[src/rtl/polar_pkg.sv]
// Shared polar-chain definitions used by the encoder-side inserter and the decode-side extractor.
package polar_pkg;

  typedef enum logic {FILL, HOLD} ins_state_t;

  function automatic int index_width(input int n);
    return $clog2(n) + 1;
  endfunction

endpackage

[src/rtl/frozen_insert.sv]
// Places K serial info bits onto the most reliable of N channels and holds the
// assembled u-vector until the consumer takes it; all other positions stay 0.
module frozen_insert
  import polar_pkg::*;
#(
  parameter int N  = 32,
  parameter int K  = 16,
  parameter int IW = index_width(N)
) (
  input  logic                   clk,
  input  logic                   rst_n,
  input  logic [N-1:0][IW-1:0]   sorted_indexes,
  input  logic                   in_valid,
  output logic                   in_ready,
  input  logic                   in_bit,
  input  logic                   in_last,
  output logic                   frame_valid,
  input  logic                   frame_ready,
  output logic [N-1:0]           frame,
  output logic                   len_err
);

  localparam int CW = $clog2(K + 1);
  localparam int SW = $clog2(N);
  localparam logic [CW-1:0] LAST = CW'(K - 1);

  ins_state_t     r_state;
  logic [CW-1:0]  r_cnt;
  logic [N-1:0]   r_frame;
  logic           r_len_err;

  logic           w_accept;
  logic [SW-1:0]  w_slot;
  logic [SW-1:0]  w_pos;

  assign in_ready    = (r_state == FILL);
  assign frame_valid = (r_state == HOLD);
  assign frame       = r_frame;
  assign len_err     = r_len_err;
  assign w_accept    = in_valid && in_ready;

  // Bit i goes to the i-th most reliable channel, i.e. counting down from the table end.
  // The top bit of a table entry is unused for a valid permutation of 0..N-1.
  always_comb begin
    w_slot = SW'(N - 1 - int'(r_cnt));
    w_pos  = sorted_indexes[w_slot][SW-1:0];
  end

  always_ff @(posedge clk or negedge rst_n) begin
    if (!rst_n) begin
      r_state   <= FILL;
      r_cnt     <= '0;
      r_frame   <= '0;
      r_len_err <= 1'b0;
    end else begin
      r_len_err <= 1'b0;
      case (r_state)
        FILL: begin
          if (w_accept) begin
            if (r_cnt == LAST) begin
              // A missing in_last still completes the frame but is flagged.
              r_frame[w_pos] <= in_bit;
              r_cnt          <= r_cnt + 1'b1;
              r_state        <= HOLD;
              r_len_err      <= !in_last;
            end else if (in_last) begin
              r_frame   <= '0;
              r_cnt     <= '0;
              r_len_err <= 1'b1;
            end else begin
              r_frame[w_pos] <= in_bit;
              r_cnt          <= r_cnt + 1'b1;
            end
          end
        end
        HOLD: begin
          if (frame_ready) begin
            r_state <= FILL;
            r_frame <= '0;
            r_cnt   <= '0;
          end
        end
        default: r_state <= FILL;
      endcase
    end
  end

endmodule
[config.mk]
export PLATFORM = asap7
export DESIGN_NAME = frozen_insert
export DESIGN_NICKNAME = d
export VERILOG_FILES = /design/src/rtl/polar_pkg.sv /design/src/rtl/frozen_insert.sv
export SDC_FILE = /design/constraint.sdc
export NUM_CORES = 1
export LEC_CHECK = 0
export ABC_AREA = 1
export ABC_CLOCK_PERIOD_IN_PS = 500
export BUFFER_PORTS_ARGS = -buffer_cell BUFx4_ASAP7_75t_R
export CORE_ASPECT_RATIO = 0.5
export CORE_MARGIN = 1.2
export CORE_UTILIZATION = 50
export CORNER = TC
export CTS_BUF_LIST = BUFx8_ASAP7_75t_R BUFx16f_ASAP7_75t_R
export CTS_CLUSTER_DIAMETER = 15
export DETAILED_ROUTE_END_ITERATION = 8
export PLACE_DENSITY = 0.8
export SKIP_CTS_REPAIR_TIMING = 1
export SLEW_MARGIN = 5
export SYNTH_ARGS = -nofsm -noshare
export SYNTH_HDL_FRONTEND = slang
export SYNTH_SLANG_ARGS = --single-unit
[constraint.sdc]
# times in ps, capacitances in fF
create_clock -name clk -period 500 [get_ports clk]
set_clock_uncertainty 20 [all_clocks]
set_input_delay 75 -clock clk [delete_from_list [all_inputs] [get_ports clk]]
set_output_delay 75 -clock clk [all_outputs]
set_load 0.5 [all_outputs]
# Yosys cells after proc, flatten, opt, wreduce, memory -nomap -nowiden

Cells that the tools add are included.

Register bits after elaboration: 39
Bits in latches: 0
Bits in writable memories: 0
ROM bits: 0
Bits of input ports: 198
Memories kept: 0

Add/subtract/negate cells: 2
$mul: 0
Div/mod/pow operators: 0
Magnitude comparators: 3
Equal/unequal tests: 3
Shift operators: 0
Multiplexer cells: 23
Bitwise logic cells: 1
Reduce and logical (&&, ||, !) cells: 4

Operators with widths:

| operator            | number |
|---|---|
| $mux 32             | 4 |
| $pmux 32 s2         | 1 |
| $bwmux 32           | 1 |
| $bmux 6 s5          | 1 |
| $mux 5              | 5 |
| $lt 5x6->1 const B  | 2 |
| $pmux 5 s2          | 1 |
| $mux 1              | 8 |
| $add 5x1->5 const B | 1 |
| $demux 1 s5         | 1 |
| $eq 5x4->1 const B  | 1 |
| $ge 5x1->1 const B  | 1 |
| $sub 5x5->5 const A | 1 |
| $logic_and 1x1->1   | 2 |
| $ne 2x1->1 const B  | 1 |
| $ne 2x2->1 const B  | 1 |
| $pmux 1 s2          | 1 |
| $reduce_and 2->1    | 1 |
| $logic_not 1->1     | 1 |
| $not 1->1           | 1 |

# Logic depth before layout (Yosys ltp)

Gate-level depths: netlist (run 1).

Word-level depth: 12
Mapped depth: 16
Gate-level depth less buffers: 13

# Least setup slack after synthesis (run 1)

Ideal clock, no wire load.

Path type: reg2reg
Start point: reg r_cnt[0]
End point: reg r_frame[17], in the netlist frame[17]
Arrival: 340.9 ps
Data required time: 454.0 ps
Setup slack: 113.1 ps
Cell stages (with the launch flop): 17
Cell sequence: DFFASRHQNx1 BUFx12f INVx5 BUFx12f NOR2x1 NOR2x1 INVx1 AOI21x1 OAI21x1 AOI21x1 NOR2x1 NOR2x1 INVx2 BUFx4f OAI21x1 NAND2x1 OAI21x1

Cells in the longest elaborated chain, start to end: 12

RTL lines:

| element                                                        | line                                     | source |
|---|---|---|
| start: declaration                                             | frozen_insert.sv:28                      | `logic [CW-1:0] r_cnt;` |
| start signal: assignment                                       | frozen_insert.sv:63                      | `r_cnt <= r_cnt + 1'b1;` |
| start signal: assignment                                       | frozen_insert.sv:72                      | `r_cnt <= r_cnt + 1'b1;` |
| $sub 5x5->5                                                    | frozen_insert.sv:45                      | `w_slot = SW'(N - 1 - int'(r_cnt));` |
| $bmux 6 s5                                                     | frozen_insert.sv:46                      | `w_pos = sorted_indexes[w_slot][SW-1:0];` |
| $mux 5 (implied by the code)                                   | frozen_insert.sv:46                      |  |
| $lt 5x6->1 (implied by the code) or $ge 5x1->1 (tied branches) | frozen_insert.sv:62, frozen_insert.sv:71 |  |
| $logic_and 1x1->1 (implied by the code)                        | frozen_insert.sv:62, frozen_insert.sv:71 |  |
| $mux 1 (implied by the code)                                   | frozen_insert.sv:62, frozen_insert.sv:71 |  |
| $demux 1 s5                                                    | frozen_insert.sv:62, frozen_insert.sv:71 |  |
| $bwmux 32                                                      | frozen_insert.sv:62, frozen_insert.sv:71 |  |
| $mux 32                                                        | frozen_insert.sv:66                      | `end else if (in_last) begin` |
| $mux 32 (*)                                                    | frozen_insert.sv:60                      | `if (r_cnt == LAST) begin` |
| $mux 32 (*)                                                    | frozen_insert.sv:59                      | `if (w_accept) begin` |
| $pmux 32 s2 (*)                                                | frozen_insert.sv:57                      | `case (r_state)` |
| end signal: indexed assignment                                 | frozen_insert.sv:62                      | `r_frame[w_pos] <= in_bit;` |
| end signal: indexed assignment                                 | frozen_insert.sv:71                      | `r_frame[w_pos] <= in_bit;` |
| end: declaration                                               | frozen_insert.sv:29                      | `logic [N-1:0] r_frame;` |

Every way passes the cells marked *; elsewhere a longest branch is shown, timed or not. The select of a mux whose other input is x is not followed.
A chain may end at the register's enable or synchronous reset.

# Worst setup path in the final report (run 1)

Start point: reg r_cnt[0]
End point: reg r_frame[29], in the netlist frame[29]

The elaborated chain is that of the path after synthesis.

==> results of run 1 <==
how the worst max path moves through the flow:
stage                  start   endpoint  slack (ps)
floorplan           r_cnt[0]  frame[17]         113
global placement    r_cnt[0]   frame[9]          34
detailed placement  r_cnt[0]   frame[8]          32
CTS                 r_cnt[0]  frame[29]          32
global route        r_cnt[0]  frame[13]          10
finish              r_cnt[0]  frame[29]          23
cells in the mapped netlist, types with 2 or more instances:
library cell / number
AND2x2: 12
AND3x1: 3
AND4x1: 4
AO21x1: 4
AO32x1: 3
AOI21x1: 85
BUFx12f: 6
BUFx2: 11
BUFx3: 13
BUFx4: 3
BUFx4f: 8
BUFx6f: 8
DFFASRHQNx1: 39
INVx1: 95
INVx2: 7
NAND2x1: 142
NAND2x2: 2
NAND3x1: 6
NAND3x2: 6
NOR2x1: 82
NOR2x2: 4
NOR3x1: 28
OA21x2: 3
OAI21x1: 173
OAI22x1: 4
sequential cells by signal (all words and copies together) (netlist names):
signal and cells:
frame 32, frame_valid 1, len_err 1, r_cnt 5
per-layer routing:
layer / vias to the layer above / routed length, µm / GRT usage [%]
M7: - / 0 / 0
M6: 0 / 0 / 0
M5: 0 / 175 / 4.81
M4: 150 / 229 / 3.67
M3: 416 / 990 / 20.7
M2: 3815 / 734 / 22.6
M1: 2836 / - / -
final cells by class:
class / instances / area (µm²)
tie cells: 39 / 1.71
clock inverters: 3 / 0.233
flip-flops and latches: 39 / 14.8
inverters: 103 / 4.67
multi-input cells: 563 / 61.3
fillers: 939 / 57.2
clock buffers: 5 / 0.875
repair buffers: 221 / 22.8
well taps: 66 / 1.92
through the flow:
step | hold WS [ps] | cells | setup WS, ps | total power (W)
2_1_floorplan | 33.8 | 794 | 113 | 0.000383
3_3_place_gp | 52.6 | 1031 | 34.2 | 0.000442
3_5_place_dp | 53.6 | 1031 | 32.0 | 0.000448
4_1_cts | 20.3 | 1039 | 32.2 | 0.000520
5_1_grt | 19.2 | 1039 | 10.4 | 0.000540
6_report | 17.7 | 1039 | 23.2 | 0.000518
worst max-delay path, cell delays in order, from the launching register on:
cell         delay [ps]
DFFASRHQNx1          76
BUFx3                35
BUFx10               35
NAND2x1              36
INVx1                15
OAI21x1              14
AOI21x1              13
OAI21x1              20
AOI21x1              14
NOR2x1               24
NOR2x1               26
INVx2                48
NOR3x1               36
OAI21x1              18
logic make-up after synthesis:
group	after synthesis	synth area share (%)
simple gates	290	33.9
compound gates	272	36.5
buf+inv	153	12.3
flops	39	17.0
xor+xnor	1	0.185
other cells	1	0.0504
power by group:
group	internal, W	total (W)	switching (W)	leakage (nW)
clock network	0.0000367	0.0000730	0.0000363	1.45
logic	0.000130	0.000367	0.000237	81.9
registers	0.0000698	0.0000781	0.00000830	5.63
==> results.sh, run 1 <==
export IMPL_clkSinkCount=39
export IMPL_fin_area_um2=108
export IMPL_grt_max_degree=44
export IMPL_ys_warn_count=1
export IMPL_seq_area_frac_synth_pct=17.0
export IMPL_dpl_cell_area_um2=107
export IMPL_root_buffer="BUFx8"
export IMPL_final_cell_mix="200 x BUFx4, 173 x OAI21x1, 142 x NAND2x1"
export IMPL_final_max_slew_violation_count=0
export IMPL_start_kind="flip-flop"
export IMPL_vias=7217
export IMPL_r2r_start="r_cnt[0]"
export IMPL_worst_pin_slew_ps=137
export IMPL_fin_crit_ps=477
export IMPL_period_share_pct=95.4
export IMPL_fin_nets=1170
export IMPL_cap_violations=0
export IMPL_async_flop_share_pct=100
export IMPL_drc=0
export IMPL_drive_gt1_share_pct=27.2
export IMPL_clock_latency_ps=48
export IMPL_cts_tree="done"
export IMPL_power_leakage_nw=89.0
export IMPL_synth_cell_types=30
export IMPL_synth_area_per_cell_um2=0.115
export IMPL_slew_headroom_pct=57.1
export IMPL_grt_pass1_vias=7057
export IMPL_synth_area_um2=86.9
export IMPL_r2r_setup_slack_ps=23
export IMPL_utilization_pct=65.4
export IMPL_hold_viol=0
export IMPL_irDropWorstVdd_uv=2300
export IMPL_initial_core_util_pct=52.5
export IMPL_grt_first_pass_wirelength_um=3410
export IMPL_clock_fmax_ghz=2.10
export IMPL_synth_area_leaders="OAI21x1 23%, DFFASRHQNx1 17%, NAND2x1 14%"
export IMPL_vias_per_cell=6.95
export IMPL_die_area_um2=247
export IMPL_arrival_ps=487
export IMPL_setup_violations=0
export IMPL_n_antenna_cell=0
export IMPL_routedWlPerCell_um=2.05
export IMPL_die_width_um=21.0
export IMPL_fin_setup_tns_ps=0
export IMPL_crit_fanout=43
export IMPL_r2r_cells=13
export IMPL_ys_ff_latch=39
export IMPL_yosys_most_used_dff="DFFASRHQNx1"
export IMPL_core_area_um2=166
export IMPL_drt_total_wl_um=2130
export IMPL_top_level_ports=233
export IMPL_portBuffers=200
export IMPL_path_class="flip-flop to flip-flop"
export IMPL_dp_hpwl_um=1730
export IMPL_h_tree_depth=2
export IMPL_track_usage_pct=10.6
export IMPL_cts_buffers=5
export IMPL_yosysTopAreaCellShare_pct=23.2
export IMPL_status="finished, final reports clean"
export IMPL_drtIter0Drc=88
export IMPL_area_growth_pct=24.7
export IMPL_overflow=0
export IMPL_clk_pin_slew_ps=17
export IMPL_synth_top_area_cell="OAI21x1"
export IMPL_globalplace_congestion=0.565
export IMPL_synthCells=756
export IMPL_p_per_area_nw_per_um2=4790
export IMPL_end_kind="flip-flop"
export IMPL_r2r_end="frame[29]"
export IMPL_ant_nets=0
export IMPL_final_common_cell="BUFx4"
export IMPL_hold_path_class="input port to asynchronous set/reset pin"
export IMPL_rows=33
export IMPL_die_h_um=11.7
export IMPL_first_pass_iters=3
export IMPL_cts_max_path_buffers=2
export IMPL_rsz0062_at_grt="no"
export IMPL_worstPathRequired_ps=510
Note: power is estimated with default switching activity, not from simulation.
==> run 2: changes to the inputs <==
--- a/config.mk
+++ b/config.mk
@@ -7,7 +7,6 @@
 export LEC_CHECK = 0
 export ABC_AREA = 1
 export ABC_CLOCK_PERIOD_IN_PS = 500
-export BUFFER_PORTS_ARGS = -buffer_cell BUFx4_ASAP7_75t_R
 export CORE_ASPECT_RATIO = 0.5
 export CORE_MARGIN = 1.2
 export CORE_UTILIZATION = 50
@@ -15,7 +14,8 @@
 export CTS_BUF_LIST = BUFx8_ASAP7_75t_R BUFx16f_ASAP7_75t_R
 export CTS_CLUSTER_DIAMETER = 15
 export DETAILED_ROUTE_END_ITERATION = 8
-export PLACE_DENSITY = 0.8
+export DONT_BUFFER_PORTS = 1
+export PLACE_DENSITY = 0.68
 export SKIP_CTS_REPAIR_TIMING = 1
 export SLEW_MARGIN = 5
 export SYNTH_ARGS = -nofsm -noshare
==> results.sh, run 2 (synthesis results as in run 1) <==
export IMPL_cp_num_buf_inv=2
export IMPL_r2r_setup_slack_ps=7
export IMPL_pwr_share_comb_pct=68.6
export IMPL_first_pass_iters=3
export IMPL_routedWlPerCell_um=2.40
export IMPL_die_width_um=21.0
export IMPL_drt_total_wl_um=2020
export IMPL_dp_hpwl_um=1580
export IMPL_fin_area_um2=89.2
export IMPL_cpPeakStageDelay_ps=83
export IMPL_drive_gt1_share_pct=10.2
export IMPL_die_h_um=11.7
export IMPL_multi_input_area_um2=62.0
export IMPL_final_cell_count_no_fill=841
export IMPL_slew_headroom_pct=33.5
export IMPL_power_switching_w=0.000274
export IMPL_grt_first_pass_wirelength_um=3110
export IMPL_vias=6318
export IMPL_cts_tree="done"
export IMPL_path_cells="BUFx24, OAI21x1, NOR2x1, INVx1, AOI21x1, OAI21x1, AOI21x1, NOR2x1, NAND3x2, OAI21x1, NAND2x1, OAI21x1"
export IMPL_p_seq_share_pct=16.1
export IMPL_cp_common_cell="OAI21x1"
export IMPL_final_max_slew_violation_count=0
export IMPL_fillers=937
export IMPL_die_area_um2=247
export IMPL_cts_max_path_buffers=2
export IMPL_final_cell_mix="173 x OAI21x1, 133 x NAND2x1, 95 x INVx1"
export IMPL_track_usage_pct=9.76
export IMPL_irDropWorstVdd_uv=2030
export IMPL_clkSinkCount=39
export IMPL_cp_top_family="compound AO/OA/AOI/OAI gates"
export IMPL_power_leakage_nw=63.6
export IMPL_path_class="flip-flop to flip-flop"
export IMPL_end_kind="flip-flop"
export IMPL_fin_crit_ps=493
export IMPL_hold_viol=0
export IMPL_p_clk_share_pct=15.2
export IMPL_globalplace_congestion=0.560
export IMPL_overflow=0
export IMPL_area_growth_pct=2.74
export IMPL_regArea_um2=14.8
export IMPL_finalPower_w=0.000477
export IMPL_crit_fanout=108
export IMPL_p_per_area_nw_per_um2=5350
export IMPL_root_buffer="BUFx8"
export IMPL_p_int_w=0.000203
export IMPL_drc=0
export IMPL_worstPathRequired_ps=510
export IMPL_period_share_pct=98.6
export IMPL_dp_cells=825
export IMPL_clock_latency_ps=49
export IMPL_final_common_cell="OAI21x1"
export IMPL_initial_core_util_pct=52.5
export IMPL_h_tree_depth=2
export IMPL_largest_reg_flops=32
export IMPL_status="finished, final reports clean"
export IMPL_top_level_ports=233
export IMPL_arrival_ps=503
export IMPL_cts_buffers=5
export IMPL_rows=33
export IMPL_ant_nets=0
export IMPL_core_area_um2=166
export IMPL_worst_pin_slew_ps=213
export IMPL_hold_path_class="input port to flip-flop"
export IMPL_drtIter0Drc=131
export IMPL_start_kind="flip-flop"
export IMPL_whs_ps=14.1
export IMPL_sw_frac_of_total_pct=57.5
export IMPL_clock_fmax_ghz=2.03
export IMPL_clk_pin_slew_ps=17
export IMPL_setup_violations=0
export IMPL_dpl_cell_area_um2=86.6
export IMPL_cap_violations=0
export IMPL_portBuffers=0
export IMPL_crit_slowest_cell="DFFASRHQNx1"
export IMPL_grt_pass1_vias=6118
export IMPL_vias_per_cell=7.51
export IMPL_fin_nets=972
export IMPL_n_antenna_cell=0
export IMPL_grt_max_degree=109
## run 2: cell count changes in the layout (fill, tap and decap cells not counted), sizes merged
cell | before | now
BUF | 226 | 26
INV | 106 | 108
## run 2: layer usage
layer / wire length (µm) / GRT usage [%] / up-vias
M3: 847 / 17.2 / 396
M7: 0 / 0 / -
M2: 740 / 21.6 / 3338
M1: - / - / 2438
M4: 249 / 4.52 / 146
M6: 0 / 0 / 0
M5: 183 / 4.88 / 0
## run 2: power by group through the flow
stage | clock network, W | logic, W | registers, W
2_1_floorplan | 0 | 0.000305 | 0.0000776
3_3_place_gp | 0 | 0.000310 | 0.0000784
3_5_place_dp | 0 | 0.000313 | 0.0000786
4_1_cts | 0.0000738 | 0.000314 | 0.0000771
5_1_grt | 0.0000762 | 0.000345 | 0.0000776
6_report | 0.0000728 | 0.000328 | 0.0000770
## run 2: area by class of cell
cell class / instances / share of cell area [%]
Tie cell: 39 / 1.91
Inverter: 103 / 5.34
Multi-Input combinational cell: 563 / 69.5
Sequential cell: 39 / 16.6
Timing Repair Buffer: 21 / 3.14
Tap cell: 66 / 2.16
Timing Repair inverter: 2 / 0.131
Clock inverter: 3 / 0.261
Clock buffer: 5 / 0.980
## run 2: worst paths after layout
kind	startpoint	to	depth (start not counted)
min in group asynchronous	rst_n	frame[9]	1
max in group asynchronous	rst_n	r_cnt[3]	1
worst max register to register	r_cnt[0]	frame[11]	12
worst min register to register	frame[1]	frame[1]	2
worst max-delay path	r_cnt[0]	frame[11]	12
worst min-delay path	frame_ready	frame_valid	2
## run 2: stage by stage
step                      setup TNS [ps]  setup WS, ps  util, %
after global placement                 0          19.2     52.3
after detailed placement               0          15.7     52.3
after global routing              -0.899        -0.603     53.9
final                                  0          6.91     53.9
after CTS                              0          19.5     53.0
after floorplan                        0           113        -
==> run 3: changes to the inputs <==
--- a/config.mk
+++ b/config.mk
@@ -8,7 +8,7 @@
 export ABC_AREA = 1
 export ABC_CLOCK_PERIOD_IN_PS = 500
 export CORE_ASPECT_RATIO = 0.5
-export CORE_MARGIN = 1.2
+export CORE_MARGIN = 3
 export CORE_UTILIZATION = 50
 export CORNER = TC
 export CTS_BUF_LIST = BUFx8_ASAP7_75t_R BUFx16f_ASAP7_75t_R
@@ -16,6 +16,7 @@
 export DETAILED_ROUTE_END_ITERATION = 8
 export DONT_BUFFER_PORTS = 1
 export PLACE_DENSITY = 0.68
+export RECOVER_POWER = 25
 export SKIP_CTS_REPAIR_TIMING = 1
 export SLEW_MARGIN = 5
 export SYNTH_ARGS = -nofsm -noshare
==> results.sh, run 3 (synthesis results as in run 1) <==
export IMPL_cp_common_cell="OAI21x1"
export IMPL_status="finished, violations left"
export IMPL_final_cell_count_no_fill=838
export IMPL_path_class="flip-flop to flip-flop"
export IMPL_ant_nets=0
export IMPL_r2r_setup_slack_ps=-80
export IMPL_die_area_um2=377
export IMPL_initial_core_util_pct=52.5
export IMPL_first_pass_iters=4
export IMPL_grt_first_pass_wirelength_um=3450
export IMPL_violations="max-slew violations, negative setup slack"
export IMPL_finalPower_w=0.000467
export IMPL_clock_fmax_ghz=1.72
export IMPL_drc=0
export IMPL_multi_input_area_um2=61.4
export IMPL_hold_path_class="input port to flip-flop"
export IMPL_cap_violations=0
export IMPL_cts_buffers=5
export IMPL_cp_top_family="simple AND/OR/NAND/NOR gates"
export IMPL_fin_area_um2=88.0
export IMPL_start_kind="flip-flop"
export IMPL_grt_max_degree=109
export IMPL_cpPeakStageDelay_ps=82
export IMPL_setup_ws_ps=-80.1
export IMPL_end_kind="flip-flop"
export IMPL_r2r_end="frame[9]"
export IMPL_track_usage_pct=7.28
export IMPL_fin_nets=969
export IMPL_fin_crit_ps=580
export IMPL_dpl_cell_area_um2=86.4
export IMPL_holdCritStartpoint="frame_ready"
export IMPL_r2r_start="r_cnt[0]"
export IMPL_cp_num_buf_inv=3
export IMPL_portBuffers=0
export IMPL_final_max_slew_violation_count=41
export IMPL_overflow=0
export IMPL_largest_reg_flops=32
export IMPL_globalplace_congestion=0.552
export IMPL_slew_headroom_pct=-8.64
export IMPL_utilization_pct=53.2
export IMPL_cts_max_path_buffers=2
export IMPL_worstPathRequired_ps=511
export IMPL_clk_pin_slew_ps=17
export IMPL_dp_cells=826
export IMPL_clkSinkCount=39
export IMPL_setup_violations=32
export IMPL_arrival_ps=591
export IMPL_final_common_cell="OAI21x1"
export IMPL_grt_pass1_vias=6012
export IMPL_vias_per_cell=7.63
export IMPL_final_cell_mix="173 x OAI21x1, 140 x NAND2x1, 95 x INVx1"
export IMPL_crit_slowest_cell="DFFASRHQNx1"
export IMPL_irDropWorstVdd_uv=2000
export IMPL_drt_total_wl_um=2340
export IMPL_r2r_cells=12
export IMPL_clock_latency_ps=48
export IMPL_fillers=914
export IMPL_h_tree_depth=2
export IMPL_regArea_um2=14.8
export IMPL_min_to="frame_valid"
export IMPL_die_width_um=24.6
export IMPL_worstHoldPathCells=2
export IMPL_hold_viol=0
export IMPL_area_growth_pct=1.34
export IMPL_cts_tree="done"
export IMPL_p_per_area_nw_per_um2=5310
export IMPL_power_leakage_nw=61.8
export IMPL_path_cells="BUFx24, NAND2x1, INVx1, OAI21x1, AOI21x1, OAI21x1, AOI21x1, NOR2x1, NOR2x1, INVx3, NOR3x1, OAI21x1"
export IMPL_drive_gt1_share_pct=8.55
export IMPL_die_h_um=15.3
export IMPL_fin_setup_tns_ps=-2122
export IMPL_core_area_um2=166
export IMPL_n_antenna_cell=0
export IMPL_routedWlPerCell_um=2.80
export IMPL_drtIter0Drc=142
export IMPL_root_buffer="BUFx8"
export IMPL_worst_pin_slew_ps=348
export IMPL_rows=33
export IMPL_crit_fanout=108
export IMPL_period_share_pct=116
export IMPL_top_level_ports=233
export IMPL_dp_hpwl_um=1940
export IMPL_vias=6393
==> run 3: changes by cell type in the layout (fill, tap and decap cells not counted), moves of 4 or more <==
cell | before | now
BUFx6f | 9 | 5
NAND2x2 | 11 | 4
NAND2x1 | 133 | 140
BUFx3 | 8 | 12
==> run 3: worst reg2reg max path: stages, from the launching register on <==
cell and delay [ps]:
DFFASRHQNx1 82, BUFx24 45, NAND2x1 185, INVx1 20, OAI21x1 17, AOI21x1 15
OAI21x1 16, AOI21x1 14, NOR2x1 25, NOR2x1 31, INVx3 38, NOR3x1 37
OAI21x1 18
==> run 3: through the flow <==
stage	hold WS, ps	worst slack [ps]
floorplan	33.8	113
detailed placement	35.2	19.0
finish	15.2	-80.1
global route	13.9	-72.3
CTS	-19.8	23.9
global placement	35.3	21.1
==> run 3: how the worst max path moves through the flow <==
stage	slack (ps)	depth (start not counted)	start	to
2_1_floorplan	113	16	r_cnt[0]	frame[17]
3_3_place_gp	21	11	r_cnt[0]	frame[19]
3_5_place_dp	19	12	r_cnt[0]	frame[9]
4_1_cts	24	11	r_cnt[0]	frame[17]
5_1_grt	-72	12	r_cnt[0]	frame[15]
6_report	-80	12	r_cnt[0]	frame[9]
==> run 3: cell type report <==
| class | count | area share, % |
|---|---|---|
| Clock inverter | 3 | 0.265 |
| Tap cell | 66 | 2.19 |
| Timing Repair Buffer | 20 | 2.68 |
| Multi-Input combinational cell | 563 | 69.8 |
| Inverter | 103 | 5.33 |
| Clock buffer | 5 | 0.994 |
| Tie cell | 39 | 1.94 |
| Sequential cell | 39 | 16.8 |
==> run 3: layer usage <==
layer  GRT usage [%]  wire length, µm  vias up
M7                 0                0        -
M6                 0                0        0
M5              6.71              389        0
M4              4.59              313      175
M3              11.8              919      405
M2              13.5              720     3381
M1                 -                -     2432
==> run 3: power breakdown <==
group	total, W	switching, W	internal (W)
logic	0.000317	0.000224	0.0000930
registers	0.0000784	0.00000863	0.0000698
clock network	0.0000719	0.0000352	0.0000367
